==> config.mk <==
export PLATFORM = asap7
export DESIGN_NAME = seg_scan_driver
export DESIGN_NICKNAME = d
export VERILOG_FILES = /design/src/rtl/watch_pkg.sv /design/src/rtl/bcd_to_seg.sv /design/src/rtl/seg_scan_driver.sv
export SDC_FILE = /design/constraint.sdc
export NUM_CORES = 1
export LEC_CHECK = 0
export ABC_AREA = 0
export BUFFER_PORTS_ARGS = -buffer_cell BUFx2_ASAP7_75t_R
export CORE_ASPECT_RATIO = 1.25
export CORE_MARGIN = 2
export CORE_UTILIZATION = 62
export CORNER = WC
export CTS_BUF_LIST = BUFx8_ASAP7_75t_R
export DETAILED_ROUTE_END_ITERATION = 16
export GPL_TIMING_DRIVEN = 0
export HOLD_SLACK_MARGIN = 5.0
export PLACE_DENSITY_LB_ADDON = 0.3
export SLEW_MARGIN = 20
export SYNTH_ARGS = -nofsm -noshare
export SYNTH_HDL_FRONTEND = slang
export SYNTH_SLANG_ARGS = --single-unit
==> constraint.sdc <==
# times in ps, capacitances in fF
create_clock -name clk -period 870 [get_ports clk]
set_input_delay 174 -clock clk [delete_from_list [all_inputs] [get_ports clk]]
set_output_delay 174 -clock clk [all_outputs]
set_load 1 [all_outputs]
==> src/rtl/watch_pkg.sv <==
// Shared constants for the watch display path: active-low segment patterns {g,f,e,d,c,b,a}
// and the scan FSM state encoding.
package watch_pkg;

    typedef enum logic {
        S_GUARD = 1'b0,
        S_DRIVE = 1'b1
    } state_e;

    localparam logic [6:0] SEG_0    = 7'h40;
    localparam logic [6:0] SEG_1    = 7'h79;
    localparam logic [6:0] SEG_2    = 7'h24;
    localparam logic [6:0] SEG_3    = 7'h30;
    localparam logic [6:0] SEG_4    = 7'h19;
    localparam logic [6:0] SEG_5    = 7'h12;
    localparam logic [6:0] SEG_6    = 7'h02;
    localparam logic [6:0] SEG_7    = 7'h78;
    localparam logic [6:0] SEG_8    = 7'h00;
    localparam logic [6:0] SEG_9    = 7'h10;
    localparam logic [6:0] SEG_DASH = 7'h3F;
    localparam logic [6:0] SEG_OFF  = 7'h7F;

endpackage

==> src/rtl/bcd_to_seg.sv <==
// BCD digit to active-low seven-segment decoder; non-BCD codes show a dash.
module bcd_to_seg
    import watch_pkg::*;
(
    input  logic [3:0] bcd,
    output logic [6:0] seg
);

    always_comb begin
        case (bcd)
            4'd0:    seg = SEG_0;
            4'd1:    seg = SEG_1;
            4'd2:    seg = SEG_2;
            4'd3:    seg = SEG_3;
            4'd4:    seg = SEG_4;
            4'd5:    seg = SEG_5;
            4'd6:    seg = SEG_6;
            4'd7:    seg = SEG_7;
            4'd8:    seg = SEG_8;
            4'd9:    seg = SEG_9;
            default: seg = SEG_DASH;
        endcase
    end

endmodule

==> src/rtl/seg_scan_driver.sv <==
// Time-multiplexed seven-segment scan driver with frame snapshot, leading-zero blanking and
// lap hold. Define DIGIT_BLINK_EN to build the per-digit blink feature.
module seg_scan_driver
    import watch_pkg::*;
#(
    parameter int unsigned NUM_DIGITS = 6,
    parameter int unsigned SCAN_DIV   = 50000,
    parameter int unsigned GUARD      = 2,
    parameter int unsigned BLINK_DIV  = 12500000
) (
    input  logic                    clk,
    input  logic                    reset,
    input  logic [4*NUM_DIGITS-1:0] digits,
    input  logic                    hold,
    input  logic                    blank_lz,
    input  logic [NUM_DIGITS-1:0]   dp_mask,
    input  logic [NUM_DIGITS-1:0]   blink_sel,
    output logic [6:0]              seg,
    output logic                    dp,
    output logic [NUM_DIGITS-1:0]   an,
    output logic                    frame_done
);

    localparam int unsigned PresW = $clog2(SCAN_DIV);
    localparam int unsigned IdxW  = (NUM_DIGITS > 1) ? $clog2(NUM_DIGITS) : 1;
    localparam logic [PresW-1:0] PresLast  = PresW'(SCAN_DIV - 1);
    localparam logic [PresW-1:0] GuardLast = PresW'(GUARD - 1);
    localparam logic [IdxW-1:0]  IdxLast   = IdxW'(NUM_DIGITS - 1);

    logic [PresW-1:0]        pres_q, pres_d;
    logic [IdxW-1:0]         idx_q, idx_d;
    state_e                  state_q, state_d;
    logic [4*NUM_DIGITS-1:0] snap_q, snap_d;
    logic [6:0]              seg_q, seg_d;
    logic                    dp_q, dp_d;
    logic [NUM_DIGITS-1:0]   an_q, an_d;
    logic                    frame_done_q, frame_done_d;

    logic [NUM_DIGITS-1:0] lz_blank, an_sel;
    logic                  upper_zero;
    logic [3:0]            cur_digit;
    logic                  cur_lz, cur_dp, cur_blink, blink_off;
    logic [6:0]            dec_seg;

    // lz_blank[i]: digit i and everything above it are zero; digit 0 is never blanked.
    always_comb begin
        upper_zero = 1'b1;
        lz_blank   = '0;
        for (int i = NUM_DIGITS - 1; i >= 1; i--) begin
            upper_zero  = upper_zero & (snap_q[4*i +: 4] == 4'd0);
            lz_blank[i] = upper_zero;
        end
    end

    always_comb begin
        cur_digit = 4'd0;
        cur_lz    = 1'b0;
        cur_dp    = 1'b0;
        cur_blink = 1'b0;
        an_sel    = '1;
        for (int i = 0; i < NUM_DIGITS; i++) begin
            if (idx_q == IdxW'(i)) begin
                cur_digit = snap_q[4*i +: 4];
                cur_lz    = lz_blank[i];
                cur_dp    = dp_mask[i];
                cur_blink = blink_sel[i];
                an_sel[i] = 1'b0;
            end
        end
    end

    bcd_to_seg u_bcd_to_seg (
        .bcd (cur_digit),
        .seg (dec_seg)
    );

`ifdef DIGIT_BLINK_EN
    localparam int unsigned BlinkW = (BLINK_DIV > 1) ? $clog2(BLINK_DIV) : 1;
    localparam logic [BlinkW-1:0] BlinkLast = BlinkW'(BLINK_DIV - 1);

    logic [BlinkW-1:0] blink_cnt_q, blink_cnt_d;
    logic              phase_q, phase_d;

    always_comb begin
        blink_cnt_d = blink_cnt_q + BlinkW'(1);
        phase_d     = phase_q;
        if (blink_cnt_q == BlinkLast) begin
            blink_cnt_d = '0;
            phase_d     = ~phase_q;
        end
    end

    always_ff @(posedge clk or negedge reset) begin
        if (!reset) begin
            blink_cnt_q <= '0;
            phase_q     <= 1'b0;
        end else begin
            blink_cnt_q <= blink_cnt_d;
            phase_q     <= phase_d;
        end
    end

    assign blink_off = phase_q & cur_blink;
`else
    logic unused_blink;
    assign unused_blink = cur_blink;
    assign blink_off    = 1'b0;
`endif

    always_comb begin
        pres_d = (pres_q == PresLast) ? '0 : pres_q + PresW'(1);
        idx_d  = idx_q;
        if (pres_q == PresLast) begin
            idx_d = (idx_q == IdxLast) ? '0 : idx_q + IdxW'(1);
        end

        state_d = state_q;
        if (state_q == S_GUARD && pres_q == GuardLast) begin
            state_d = S_DRIVE;
        end else if (pres_q == PresLast) begin
            state_d = S_GUARD;
        end

        // Snapshot only at frame start so a frame never mixes old and new digits.
        snap_d = (idx_q == '0 && pres_q == '0 && !hold) ? digits : snap_q;

        seg_d        = SEG_OFF;
        dp_d         = 1'b1;
        an_d         = '1;
        frame_done_d = (idx_q == IdxLast) && (pres_q == PresLast);
        if (state_q == S_DRIVE) begin
            an_d  = an_sel;
            dp_d  = ~cur_dp;
            seg_d = (blank_lz && cur_lz) ? SEG_OFF : dec_seg;
            if (blink_off) begin
                seg_d = SEG_OFF;
                dp_d  = 1'b1;
            end
        end
    end

    always_ff @(posedge clk or negedge reset) begin
        if (!reset) begin
            pres_q       <= '0;
            idx_q        <= '0;
            state_q      <= S_GUARD;
            snap_q       <= '0;
            seg_q        <= SEG_OFF;
            dp_q         <= 1'b1;
            an_q         <= '1;
            frame_done_q <= 1'b0;
        end else begin
            pres_q       <= pres_d;
            idx_q        <= idx_d;
            state_q      <= state_d;
            snap_q       <= snap_d;
            seg_q        <= seg_d;
            dp_q         <= dp_d;
            an_q         <= an_d;
            frame_done_q <= frame_done_d;
        end
    end

    assign seg        = seg_q;
    assign dp         = dp_q;
    assign an         = an_q;
    assign frame_done = frame_done_q;

endmodule

==> asap7_excerpts/config.mk <==
# Some lines of asap7/config.mk
# A value set with ?= is a default, which the design's own settings replace.
export DONT_USE_CELLS          = *x1p*_ASAP7* *xp*_ASAP7*
export DONT_USE_CELLS          += SDF* ICG*
export MIN_ROUTING_LAYER       ?= M2
export MIN_CLK_ROUTING_LAYER   ?= M4
export MAX_ROUTING_LAYER       ?= M7
==> asap7_excerpts/tech.lef <==
# Some lines of asap7/lef/asap7_tech_1x_201209.lef
LAYER M2
  TYPE ROUTING ;
  DIRECTION HORIZONTAL ;
  WIDTH 0.018 ;
  PITCH 0.045 0.036 ;
END M2
LAYER M3
  TYPE ROUTING ;
  DIRECTION VERTICAL ;
  PITCH 0.036 ;
  WIDTH 0.018 ;
END M3
LAYER M4
  TYPE ROUTING ;
  DIRECTION HORIZONTAL ;
  PITCH 0.048 ;
  WIDTH 0.024 ;
END M4
LAYER M5
  TYPE ROUTING ;
  DIRECTION VERTICAL ;
  PITCH 0.048 ;
  WIDTH 0.024 ;
END M5
LAYER M6
  TYPE ROUTING ;
  DIRECTION HORIZONTAL ;
  PITCH 0.064 ;
  WIDTH 0.032 ;
END M6
LAYER M7
  TYPE ROUTING ;
  DIRECTION VERTICAL ;
  PITCH 0.064 ;
  WIDTH 0.032 ;
  TYPE ROUTING ;
  DIRECTION VERTICAL ;
END M7
# Some lines of asap7/lef/asap7sc7p5t_28_R_1x_220121a.lef
SITE asap7sc7p5t
  CLASS CORE ;
  SIZE 0.054 BY 0.270 ;
END asap7sc7p5t
==> asap7_excerpts/setRC.tcl <==
# Some lines of asap7/setRC.tcl
# kohm/um and fF/um, for estimates until the routed wires are extracted.
set_layer_rc -layer M2 -resistance 4.62311E-02 -capacitance 1.84542E-01
set_layer_rc -layer M3 -resistance 3.63251E-02 -capacitance 1.53955E-01
set_layer_rc -layer M4 -resistance 2.03083E-02 -capacitance 1.89434E-01
set_layer_rc -layer M5 -resistance 1.93005E-02 -capacitance 1.71593E-01
set_layer_rc -layer M6 -resistance 1.18619E-02 -capacitance 1.76146E-01
set_layer_rc -layer M7 -resistance 1.25311E-02 -capacitance 1.47030E-01
set_wire_rc -signal -resistance 3.23151E-02 -capacitance 1.73323E-01
set_wire_rc -clock -resistance 5.13971E-02 -capacitance 1.44549E-01
==> asap7_excerpts/cells.lib <==
/* An excerpt, not the whole library; the values are those that the flow read. It holds, for a
   selection of cell families, the type with the most total area after synthesis (run 1). It also
   covers part of the worst setup path after synthesis (run 1). Delay tables are given for some arcs
   of that path, cut to the rows and columns near its slews and loads. All files have the units and
   conditions of the first. Other cells, attributes and tables are omitted. */
/* asap7/lib/NLDM/asap7sc7p5t_AO_RVT_SS_nldm_211120.lib.gz */
library (asap7sc7p5t_AO_RVT_SS_nldm_211120) {
  delay_model : table_lookup;
  capacitive_load_unit (1,ff);
  leakage_power_unit : "1pW";
  time_unit : "1ps";
  voltage_unit : "1V";
  nom_temperature : 100;
  nom_voltage : 0.63;
  operating_conditions (PVT_0P63V_100C) {
    process : 1;
    temperature : 100;
    voltage : 0.63;
  }
  cell (AO21x1_ASAP7_75t_R) {
    area : 0.08748;
    leakage_power () {
      value : 1595.57;
    }
    pin (Y) {
      direction : output;
      function : "(A1 * A2) + (B)";
      max_capacitance : 46.08;
    }
    pin (A1) {
      direction : input;
      capacitance : 0.514506;
    }
    pin (A2) {
      direction : input;
      capacitance : 0.528252;
    }
    pin (B) {
      direction : input;
      capacitance : 0.529141;
    }
  }
}
/* asap7/lib/NLDM/asap7sc7p5t_INVBUF_RVT_SS_nldm_220122.lib.gz */
library (asap7sc7p5t_INVBUF_RVT_SS_nldm_211120) {
  lu_table_template (delay_template_7x7_x1) {
    variable_1 : input_net_transition;
    variable_2 : total_output_net_capacitance;
  }
  cell (BUFx3_ASAP7_75t_R) {
    area : 0.08748;
    pin (Y) {
      direction : output;
      function : "A";
      max_capacitance : 92.16;
      timing () {
        related_pin : "A";
        timing_sense : positive_unate;
        timing_type : combinational;
        cell_fall (delay_template_7x7_x1) {
          index_1 ("10, 20, 40");
          index_2 ("2.88, 5.76");
          values ( \
            "29.8185, 35.4588", \
            "33.4763, 39.1304", \
            "40.4033, 46.0787" \
          );
        }
      }
    }
    pin (A) {
      direction : input;
      capacitance : 0.587707;
    }
  }
  cell (INVx1_ASAP7_75t_R) {
    area : 0.04374;
    leakage_power () {
      value : 707.158;
    }
    pin (Y) {
      direction : output;
      function : "!A";
      max_capacitance : 46.08;
    }
    pin (A) {
      direction : input;
      capacitance : 0.578766;
    }
  }
}
/* asap7/lib/NLDM/asap7sc7p5t_SEQ_RVT_SS_nldm_220123.lib */
library (asap7sc7p5t_SEQ_RVT_SS_nldm_220123) {
  lu_table_template (delay_template_7x7) {
    variable_1 : input_net_transition;
    variable_2 : total_output_net_capacitance;
  }
  cell (DFFASRHQNx1_ASAP7_75t_R) {
    area : 0.37908;
    leakage_power () {
      value : 4004.39;
    }
    pin (QN) {
      direction : output;
      function : "IQN";
      max_capacitance : 46.08;
      timing () {
        related_pin : "CLK";
        timing_sense : non_unate;
        timing_type : rising_edge;
        cell_fall (delay_template_7x7) {
          index_1 ("5, 10, 20");
          index_2 ("2.88, 5.76");
          values ( \
            "103.894, 124.444", \
            "105.75, 126.286", \
            "109.433, 129.978" \
          );
        }
      }
    }
    pin (CLK) {
      direction : input;
      capacitance : 0.433982;
    }
    pin (D) {
      direction : input;
      capacitance : 0.527811;
    }
    pin (RESETN) {
      direction : input;
      capacitance : 0.704025;
    }
    pin (SETN) {
      direction : input;
      capacitance : 1.02641;
    }
    ff (IQN,IQNN) {
      clear : "!SETN";
      clocked_on : "CLK";
      next_state : "!D";
      preset : "!RESETN";
    }
  }
}
/* asap7/lib/NLDM/asap7sc7p5t_SIMPLE_RVT_SS_nldm_211120.lib.gz */
library (asap7sc7p5t_SIMPLE_RVT_SS_nldm_211120) {
  lu_table_template (delay_template_7x7_x1) {
    variable_1 : input_net_transition;
    variable_2 : total_output_net_capacitance;
  }
  cell (AND2x4_ASAP7_75t_R) {
    area : 0.1458;
    pin (Y) {
      direction : output;
      function : "(A * B)";
      max_capacitance : 184.32;
      timing () {
        related_pin : "B";
        timing_sense : positive_unate;
        timing_type : combinational;
        cell_rise (delay_template_7x7_x1) {
          index_1 ("10, 20, 40");
          index_2 ("2.88, 5.76");
          values ( \
            "28.371, 33.9928", \
            "31.7077, 37.3114", \
            "37.8685, 43.4613" \
          );
        }
      }
    }
    pin (A) {
      direction : input;
      capacitance : 0.952813;
    }
    pin (B) {
      direction : input;
      capacitance : 0.914873;
    }
  }
  cell (NAND2x1_ASAP7_75t_R) {
    area : 0.08748;
    leakage_power () {
      value : 1019.9;
    }
    pin (Y) {
      direction : output;
      function : "(!A) + (!B)";
      max_capacitance : 46.08;
    }
    pin (A) {
      direction : input;
      capacitance : 0.924899;
    }
    pin (B) {
      direction : input;
      capacitance : 0.924444;
    }
  }
  cell (NOR2x1_ASAP7_75t_R) {
    area : 0.08748;
    leakage_power () {
      value : 1352.53;
    }
    pin (Y) {
      direction : output;
      function : "(!A * !B)";
      max_capacitance : 46.08;
    }
    pin (A) {
      direction : input;
      capacitance : 0.940205;
    }
    pin (B) {
      direction : input;
      capacitance : 0.955654;
    }
  }
  cell (OR4x1_ASAP7_75t_R) {
    area : 0.10206;
    pin (Y) {
      direction : output;
      function : "(A) + (B) + (C) + (D)";
      max_capacitance : 46.08;
      timing () {
        related_pin : "D";
        timing_sense : positive_unate;
        timing_type : combinational;
        cell_fall (delay_template_7x7_x1) {
          index_1 ("20, 40, 80");
          index_2 ("0.72, 1.44");
          values ( \
            "59.705, 66.0229", \
            "62.8918, 69.2171", \
            "68.3739, 74.7798" \
          );
        }
      }
    }
    pin (A) {
      direction : input;
      capacitance : 0.553988;
    }
    pin (B) {
      direction : input;
      capacitance : 0.50988;
    }
    pin (C) {
      direction : input;
      capacitance : 0.505853;
    }
    pin (D) {
      direction : input;
      capacitance : 0.524946;
    }
  }
}
* The excerpt's cells in the synthesized netlist (run 1) *
cells by type
  library cell                   count  area (µm²)
  DFFASRHQNx1                    59     22.366
  AO21x1                         34     2.974
  NOR2x1                         29     2.537
  INVx1                          34     1.487
  NAND2x1                        17     1.487
  OR4x1                          6      0.612
  AND2x4                         1      0.146
  BUFx3                          1      0.087
  types not in the excerpt (20)  110    11.766
  total                          291    43.463

* Slew, load and delay along the worst setup path after synthesis (run 1) *
Ideal clock, no wire load.

start of the path
  path type = register to register
  launch clock arrival = 0.0 ps

arcs
  library cell  arc        edges         slew at the input (ps)  fanout  load (fF)  cell delay (ps)
  DFFASRHQNx1   CLK to QN  rise to fall  0.0                     7       4.78       115.6
  OR4x1         D to Y     fall to fall  77.9                    1       0.59       66.9
  BUFx3         A to Y     fall to fall  21.9                    7       4.96       38.2
  OR3x1         B to Y     fall to fall  23.9                    5       3.35       63.6
  OR4x1         D to Y     fall to fall  44.9                    2       1.38       69.4
  OR2x2         B to Y     fall to fall  30.1                    3       2.28       45.0
  OR3x1         C to Y     fall to fall  22.3                    2       1.44       52.2
  XOR2x2        B to Y     fall to rise  27.0                    1       0.91       53.4
  AND2x4        B to Y     rise to rise  16.6                    1       0.53       26.0

end of the path
  data arrival time = 530.3 ps
  data required time = 836.6 ps
  slack = 306.4 ps

==> results of run 1 <==
==> stage by stage <==
stage	utilization (%)	hold slack [ps]	setup slack, ps
2_1_floorplan	-	98.2	306
3_3_place_gp	75.8	104	290
3_5_place_dp	76.8	106	283
4_1_cts	79.9	107	280
5_1_grt	79.9	109	267
6_report	79.9	107	278
==> final cells by class <==
class                      instances  area (sq um)
clock inverter                     4         0.219
timing repair buffer              50          4.17
sequential                        59          22.4
buffer                            13         0.962
inverter                          34          1.49
clock buffer                      11          1.92
multi-input combinational        184          18.6
tie                               59          2.58
tap                               68          1.98
fill                             347          13.6
==> cell families (layout without fill, tap and decap cells) <==
| group | after synthesis | after routing |
|---|---|---|
| other cells | 1 | 59 |
| simple gates | 107 | 107 |
| flops | 59 | 59 |
| compound gates | 65 | 65 |
| buf+inv | 47 | 112 |
| xor+xnor | 12 | 12 |
==> path summary, 6_finish.rpt <==
check | start | endpoint | slack, ps | cells past startpoint
max | pres_q[0]$_DFF_PN0_ | pres_q[15]$_DFF_PN0_ | 278 | 8
min | pres_q[0]$_DFF_PN0_ | pres_q[0]$_DFF_PN0_ | 107 | 0
max reg2reg | pres_q[0]$_DFF_PN0_ | pres_q[15]$_DFF_PN0_ | 278 | 8
min reg2reg | pres_q[0]$_DFF_PN0_ | pres_q[0]$_DFF_PN0_ | 107 | 0
max in group asynchronous | reset | an[4]$_DFF_PN1_ | 657 | 3
min in group asynchronous | reset | pres_q[7]$_DFF_PN0_ | 127 | 2
==> where the power goes <==
part	switching, mW	internal [mW]
Combinational	0.00685	0.00719
Clock	0.0219	0.0343
Sequential	0.00194	0.0498
==> layout by cell type (no fill, tap or decap), types with 8 or more instances in the layout <==
| cell | count |
|---|---|
| BUFx2_ASAP7_75t_R | 59 |
| DFFASRHQNx1_ASAP7_75t_R | 59 |
| TIEHIx1_ASAP7_75t_R | 59 |
| INVx1_ASAP7_75t_R | 36 |
| AO21x1_ASAP7_75t_R | 34 |
| NOR2x1_ASAP7_75t_R | 29 |
| NAND2x1_ASAP7_75t_R | 17 |
| OR3x1_ASAP7_75t_R | 17 |
| AND2x2_ASAP7_75t_R | 11 |
| BUFx8_ASAP7_75t_R | 11 |
| AO32x1_ASAP7_75t_R | 9 |
| XOR2x2_ASAP7_75t_R | 9 |
| OAI21x1_ASAP7_75t_R | 8 |
| AND3x1_ASAP7_75t_R | 8 |
==> per-layer routing <==
layer | wire length [microns] | up-vias
M6 | 0 | 0
M1 | - | 1167
M4 | 70 | 24
M5 | 29 | 0
M7 | 0 | -
M2 | 316 | 1747
M3 | 389 | 171
==> worst max-delay path: stages (launching register included) <==
cell and delay [ps]:
DFFASRHQNx1_ASAP7_75t_R 130, OR4x1_ASAP7_75t_R 69, BUFx3_ASAP7_75t_R 40, OR3x1_ASAP7_75t_R 67, OR4x1_ASAP7_75t_R 73, OR2x2_ASAP7_75t_R 47, OR3x1_ASAP7_75t_R 54, XOR2x2_ASAP7_75t_R 55
AND2x4_ASAP7_75t_R 26
==> state kept, by name, indices dropped and copies added (netlist names) <==
signal,cells
pres_q,16
seg,7
snap_q,24
an,6
frame_done,1
idx_q,3
dp,1
state_q,1
==> impl_metrics.ini, run 1 <==
[yosys]
netlist.top_cell.by_area = DFFASRHQNx1_ASAP7_75t_R
yosysTopAreaCellShare_pct = 51.5
yosysMostFrequentCell = DFFASRHQNx1_ASAP7_75t_R
synth_sequential_area_ratio_pct = 51.5
synth_flop_cell = DFFASRHQNx1_ASAP7_75t_R
synth-simple-area-share_pct = 23.1
yosysWarnings = 1
post_synth_num_cell_types = 28
synth_xor_xnor_area_share_pct = 4.43
synth_comb_area_leader = simple AND/OR/NAND/NOR gates
top_area_cells_in_the_synthesized_netlist = DFFASRHQNx1_ASAP7_75t_R 51%, AO21x1_ASAP7_75t_R 6.8%, NOR2x1_ASAP7_75t_R 5.8%, INVx1_ASAP7_75t_R 3.4%, NAND2x1_ASAP7_75t_R 3.4%
syn-mean-instance-area_sq_um = 0.149
synthCells = 291
async_flop_share_pct = 100
synth_compound_area_share_pct = 15.3
synth_adder_area_share_pct = 0
ys_ff_latch = 59
netlist_area_pre_place_sq_um = 43.5
synth.top_cells.by_count = 59 x DFFASRHQNx1_ASAP7_75t_R, 34 x AO21x1_ASAP7_75t_R, 34 x INVx1_ASAP7_75t_R

[finish]
design.final.nets = 450
synthToLayoutAreaGrowth_pct = 24.9
antenna_cells = 0
fin_area_sq_um = 54.3
drive_above_1_share_pct = 27.3
final-instance-count-excl-fill = 482

[clock_network]
clock_tree_sinks = 59
worstSkewPairLatency_ps = 74
clk_root_buffer_cell = BUFx8_ASAP7_75t_R
cts_tree = built
cts.clk_slew.worst_paths_ps = 19
numCtsBuffers = 9
clockBufferDepth = 2
post-cts-setup-buffers = 0
post_cts.resized_instances = 0
cts_hold_repair.buffers = 0
clock_tree.htree_level_count = 3

[worst_setup_path]
timing.critical_path.arrival_ps = 635
setup.worst_path.start_class = flip-flop
type_of_the_worst_setup_path = reg -> reg
critical_path_peak_fanout = 7
worstSetupEndpointType = flip-flop
critPathRequiredTime_ps = 913

[floorplan]
rows = 34
die-width_microns = 11.5
count_of_boundary_i_o_pins = 55
die_y_microns = 13.4
coreArea_sq_um = 67.9
initial_core_utilization_pct = 64.0
dieArea_sq_um = 153

[status]
outcome = finished, final reports clean

[power_and_ir_drop]
p_leak_nw = 542
worst_case_vdd_ir_drop_mv = 0.745
powerDensity_nw_per_um2 = 2260
fin_total_pwr_mw = 0.122

[global_route]
grt_max_degree = 33
m2_usage_pct = 14.2
grt_use_total_pct = 6.57
grt_use_m4_pct = 2.42
top_usage_layer = M2
grt_pass1_vias = 2858
global_route.usage.m3_pct = 13.0
grt_overflow_total = 0
global_route_wire_length_before_repair_microns = 1330

[timing]
fmaxAchievable_mhz = 1690
final-setup-viol-count = 0
clock_period_minus_final_worst_setup_slack_ps = 592
slew_viol_final = 0
max_slew_margin_pct = 66.6
finClkSkew_ps = 4.26
finalCritPeriodShare_pct = 68.1
finalHoldViolations = 0
totalNegativeSetupSlack_ps = 0
rsz_0062_raised_after_global_routing = no
worstMarginPinSlew_ps = 107

[drt]
routed_wire_length_per_instance_microns = 1.67
first_iter_violations = 47
route.vias.total = 3109
drcViolationCount = 0
drt_pass1_iterations = 4
routed_wirelength_microns = 806
drt_via_density = 6.45
ant_nets = 0

[placement]
port_buffers = 48
dpl.hpwl_microns = 638
place.gp.congestion = 0.542
dpl.cell_count = 467
dpl-instance-area_sq_um = 52.2

[worst_hold_path]
hold_path_class = reg -> reg

[job]
max_cap_violations = 0
Power figures use the tool's default switching activity.
==> inputs of run 2 (changes only) <==
--- a/config.mk
+++ b/config.mk
@@ -9,7 +9,7 @@
 export BUFFER_PORTS_ARGS = -buffer_cell BUFx2_ASAP7_75t_R
 export CORE_ASPECT_RATIO = 1.25
 export CORE_MARGIN = 2
-export CORE_UTILIZATION = 62
+export CORE_UTILIZATION = 53
 export CORNER = WC
 export CTS_BUF_LIST = BUFx8_ASAP7_75t_R
 export DETAILED_ROUTE_END_ITERATION = 16
==> constraint.sdc (replaced) <==
# times in ps, capacitances in fF
create_clock -name clk -period 540 [get_ports clk]
set_input_delay 108 -clock clk [delete_from_list [all_inputs] [get_ports clk]]
set_output_delay 108 -clock clk [all_outputs]
set_load 1 [all_outputs]
==> run 2 against run 1 <==
Net effect:
- sequential power rose by 61%
- die area rose by 11%
- clock power rose by 62%
- worst setup slack got worse by 270 ps
- combinational power rose by 60%
- non-clock buffer count rose by 6
- sequential cell count did not move
- final area rose by 0.97%
- highest routed layer unchanged
==> impl_metrics.ini, run 2 (synthesized netlist as in run 1, its figures left out) <==
[status]
outcome = finished, final reports clean

[clock_network]
cts.clk_slew.worst_paths_ps = 20
numCtsBuffers = 9
clock_tree.htree_level_count = 3
worstSkewPairLatency_ps = 73
clockBufferDepth = 2
clock_tree_sinks = 59
clk_root_buffer_cell = BUFx8_ASAP7_75t_R
cts_tree = built

[worst_setup_path]
critPathRequiredTime_ps = 586
worst_r2r_path_depth = 8
timing.rr.end = pres_q[15]$_DFF_PN0_
critical_path_peak_fanout = 7
cpLargestDelayFamily = simple AND/OR/NAND/NOR gates
worstSetupEndpointType = flip-flop
critical_path.slowest_cell = DFFASRHQNx1_ASAP7_75t_R
critPathMaxStageDelay_ps = 95
reg2reg_from = pres_q[3]$_DFF_PN0_
type_of_the_worst_setup_path = reg -> reg
cp_num_buf_inv = 1
timing.critical_path.arrival_ps = 575
timing.critical_path.cells = OR4x1 > BUFx3 > OR3x1 > OR4x1 > OR2x2 > OR3x1 > XOR2x2 > AND2x4
setup.worst_path.start_class = flip-flop
worst-r2r-setup-slack_ps = 11

[worst_hold_path]
hold_path_class = in -> async

[placement]
port_buffers = 48
place.gp.congestion = 0.558
dpl.hpwl_microns = 659

[drt]
drt_pass1_iterations = 2
drcViolationCount = 0
ant_nets = 0
first_iter_violations = 127
drt_via_density = 6.18
routed_wirelength_microns = 848
route.vias.total = 3036
routed_wire_length_per_instance_microns = 1.73

[finish]
fin_util_pct = 70.1
design.final.nets = 456
fill_cells = 427
antenna_cells = 0
most_frequent_cells_in_the_layout = 65 x BUFx2_ASAP7_75t_R, 59 x DFFASRHQNx1_ASAP7_75t_R, 59 x TIEHIx1_ASAP7_75t_R, 35 x INVx1_ASAP7_75t_R, 34 x AO21x1_ASAP7_75t_R
top_register = snap_q
largest_reg_flops = 24
drive_above_1_share_pct = 28.4
synthToLayoutAreaGrowth_pct = 26.1
mostFrequentLayoutCell = BUFx2_ASAP7_75t_R

[global_route]
global_route_wire_length_before_repair_microns = 1380
grt_overflow_total = 0
grt_pass1_vias = 2837
grt_use_total_pct = 6.19
grt_max_degree = 32

[floorplan]
coreArea_sq_um = 78.2
rows = 36
dieArea_sq_um = 171
die-width_microns = 12.1
initial_core_utilization_pct = 55.6
count_of_boundary_i_o_pins = 55
die_y_microns = 14.1

[power_and_ir_drop]
internal_power_mw = 0.147
comb_power_share_pct = 11.7
p_leak_nw = 553
power_switching_mw = 0.0500
powerDensity_nw_per_um2 = 3600
power.share.switching_pct = 25.3
sequential_group_share_of_total_power_pct = 42.3
worst_case_vdd_ir_drop_mv = 1.37
clkPwrFrac_pct = 46.0

[timing]
slew_viol_final = 0
clock_period_minus_final_worst_setup_slack_ps = 529
final-setup-viol-count = 0
totalNegativeSetupSlack_ps = 0
fmaxAchievable_mhz = 1890
rsz_0062_raised_after_global_routing = no
finalHoldViolations = 0
max_slew_margin_pct = 65.8
finalCritPeriodShare_pct = 97.9
finClkSkew_ps = 3.79
worstMarginPinSlew_ps = 109

[job]
max_cap_violations = 0
==> run 2: worst max-delay path by stage <==
stage / depth (start not counted) / end / from
after CTS: 8 / pres_q[15]$_DFF_PN0_ / pres_q[3]$_DFF_PN0_
final: 8 / pres_q[15]$_DFF_PN0_ / pres_q[3]$_DFF_PN0_
after detailed placement: 8 / pres_q[15]$_DFF_PN0_ / pres_q[0]$_DFF_PN0_
after floorplan: 8 / pres_q[15]$_DFF_PN0_ / pres_q[0]$_DFF_PN0_
after global placement: 8 / pres_q[15]$_DFF_PN0_ / pres_q[0]$_DFF_PN0_
after global routing: 8 / pres_q[15]$_DFF_PN0_ / pres_q[3]$_DFF_PN0_
==> run 2: metal layers <==
metal	GRT usage (%)	vias to the layer above	routed length [microns]
M1	-	1178	-
M5	2.66	0	34
M3	12.2	174	407
M4	2.21	27	79
M6	0	0	0
M7	0	-	0
M2	13.3	1657	326
==> run 2: repair_timing <==
item / CTS / global route
resized for setup: 0 / 0
hold buffers: 0 / 0
endpoints found under the hold margin: 0 / 0
pin swaps: 0 / 1
endpoints found under the setup margin: 1 / 1
setup buffers: 5 / 1
==> run 2: layout make-up <==
class / count / area, sq um / share of cell area [%]
clock buffers: 11 / 1.92 / 3.51
clock inverters: 3 / 0.190 / 0.346
multi-input cells: 184 / 18.6 / 33.9
inverters: 34 / 1.49 / 2.71
tie cells: 59 / 2.58 / 4.71
repair buffers: 56 / 4.61 / 8.40
well taps: 72 / 2.10 / 3.83
plain buffers: 13 / 0.962 / 1.76
flip-flops and latches: 59 / 22.4 / 40.8
==> run 2: worst reg2reg max path, stage delays in order, from the launching register on <==
cell	delay (ps)
DFFASRHQNx1_ASAP7_75t_R	95
OR4x1_ASAP7_75t_R	63
BUFx3_ASAP7_75t_R	39
OR3x1_ASAP7_75t_R	61
OR4x1_ASAP7_75t_R	64
OR2x2_ASAP7_75t_R	46
OR3x1_ASAP7_75t_R	52
XOR2x2_ASAP7_75t_R	54
AND2x4_ASAP7_75t_R	27
==> run 2: power groups by stage <==
stage,Combinational (mW),Sequential (mW),Clock [mW]
final,0.0231,0.0835,0.0908
after global routing,0.0246,0.0837,0.0948
after CTS,0.0232,0.0835,0.0910
after detailed placement,0.0231,0.0850,0
after global placement,0.0215,0.0850,0
after floorplan,0.0140,0.0844,0
==> run 2: through the flow <==
step	worst slack, ps	hold slack, ps	instances	cell area (sq um)	total power [mW]
floorplan	-14.1	65.2	349	46.0	0.0984
global placement	-32.9	103	469	51.6	0.107
detailed placement	-36.4	104	471	52.3	0.108
CTS	1.37	60.7	490	54.7	0.198
global route	0.184	57.4	491	54.8	0.203
finish	11.1	59.5	491	54.8	0.197
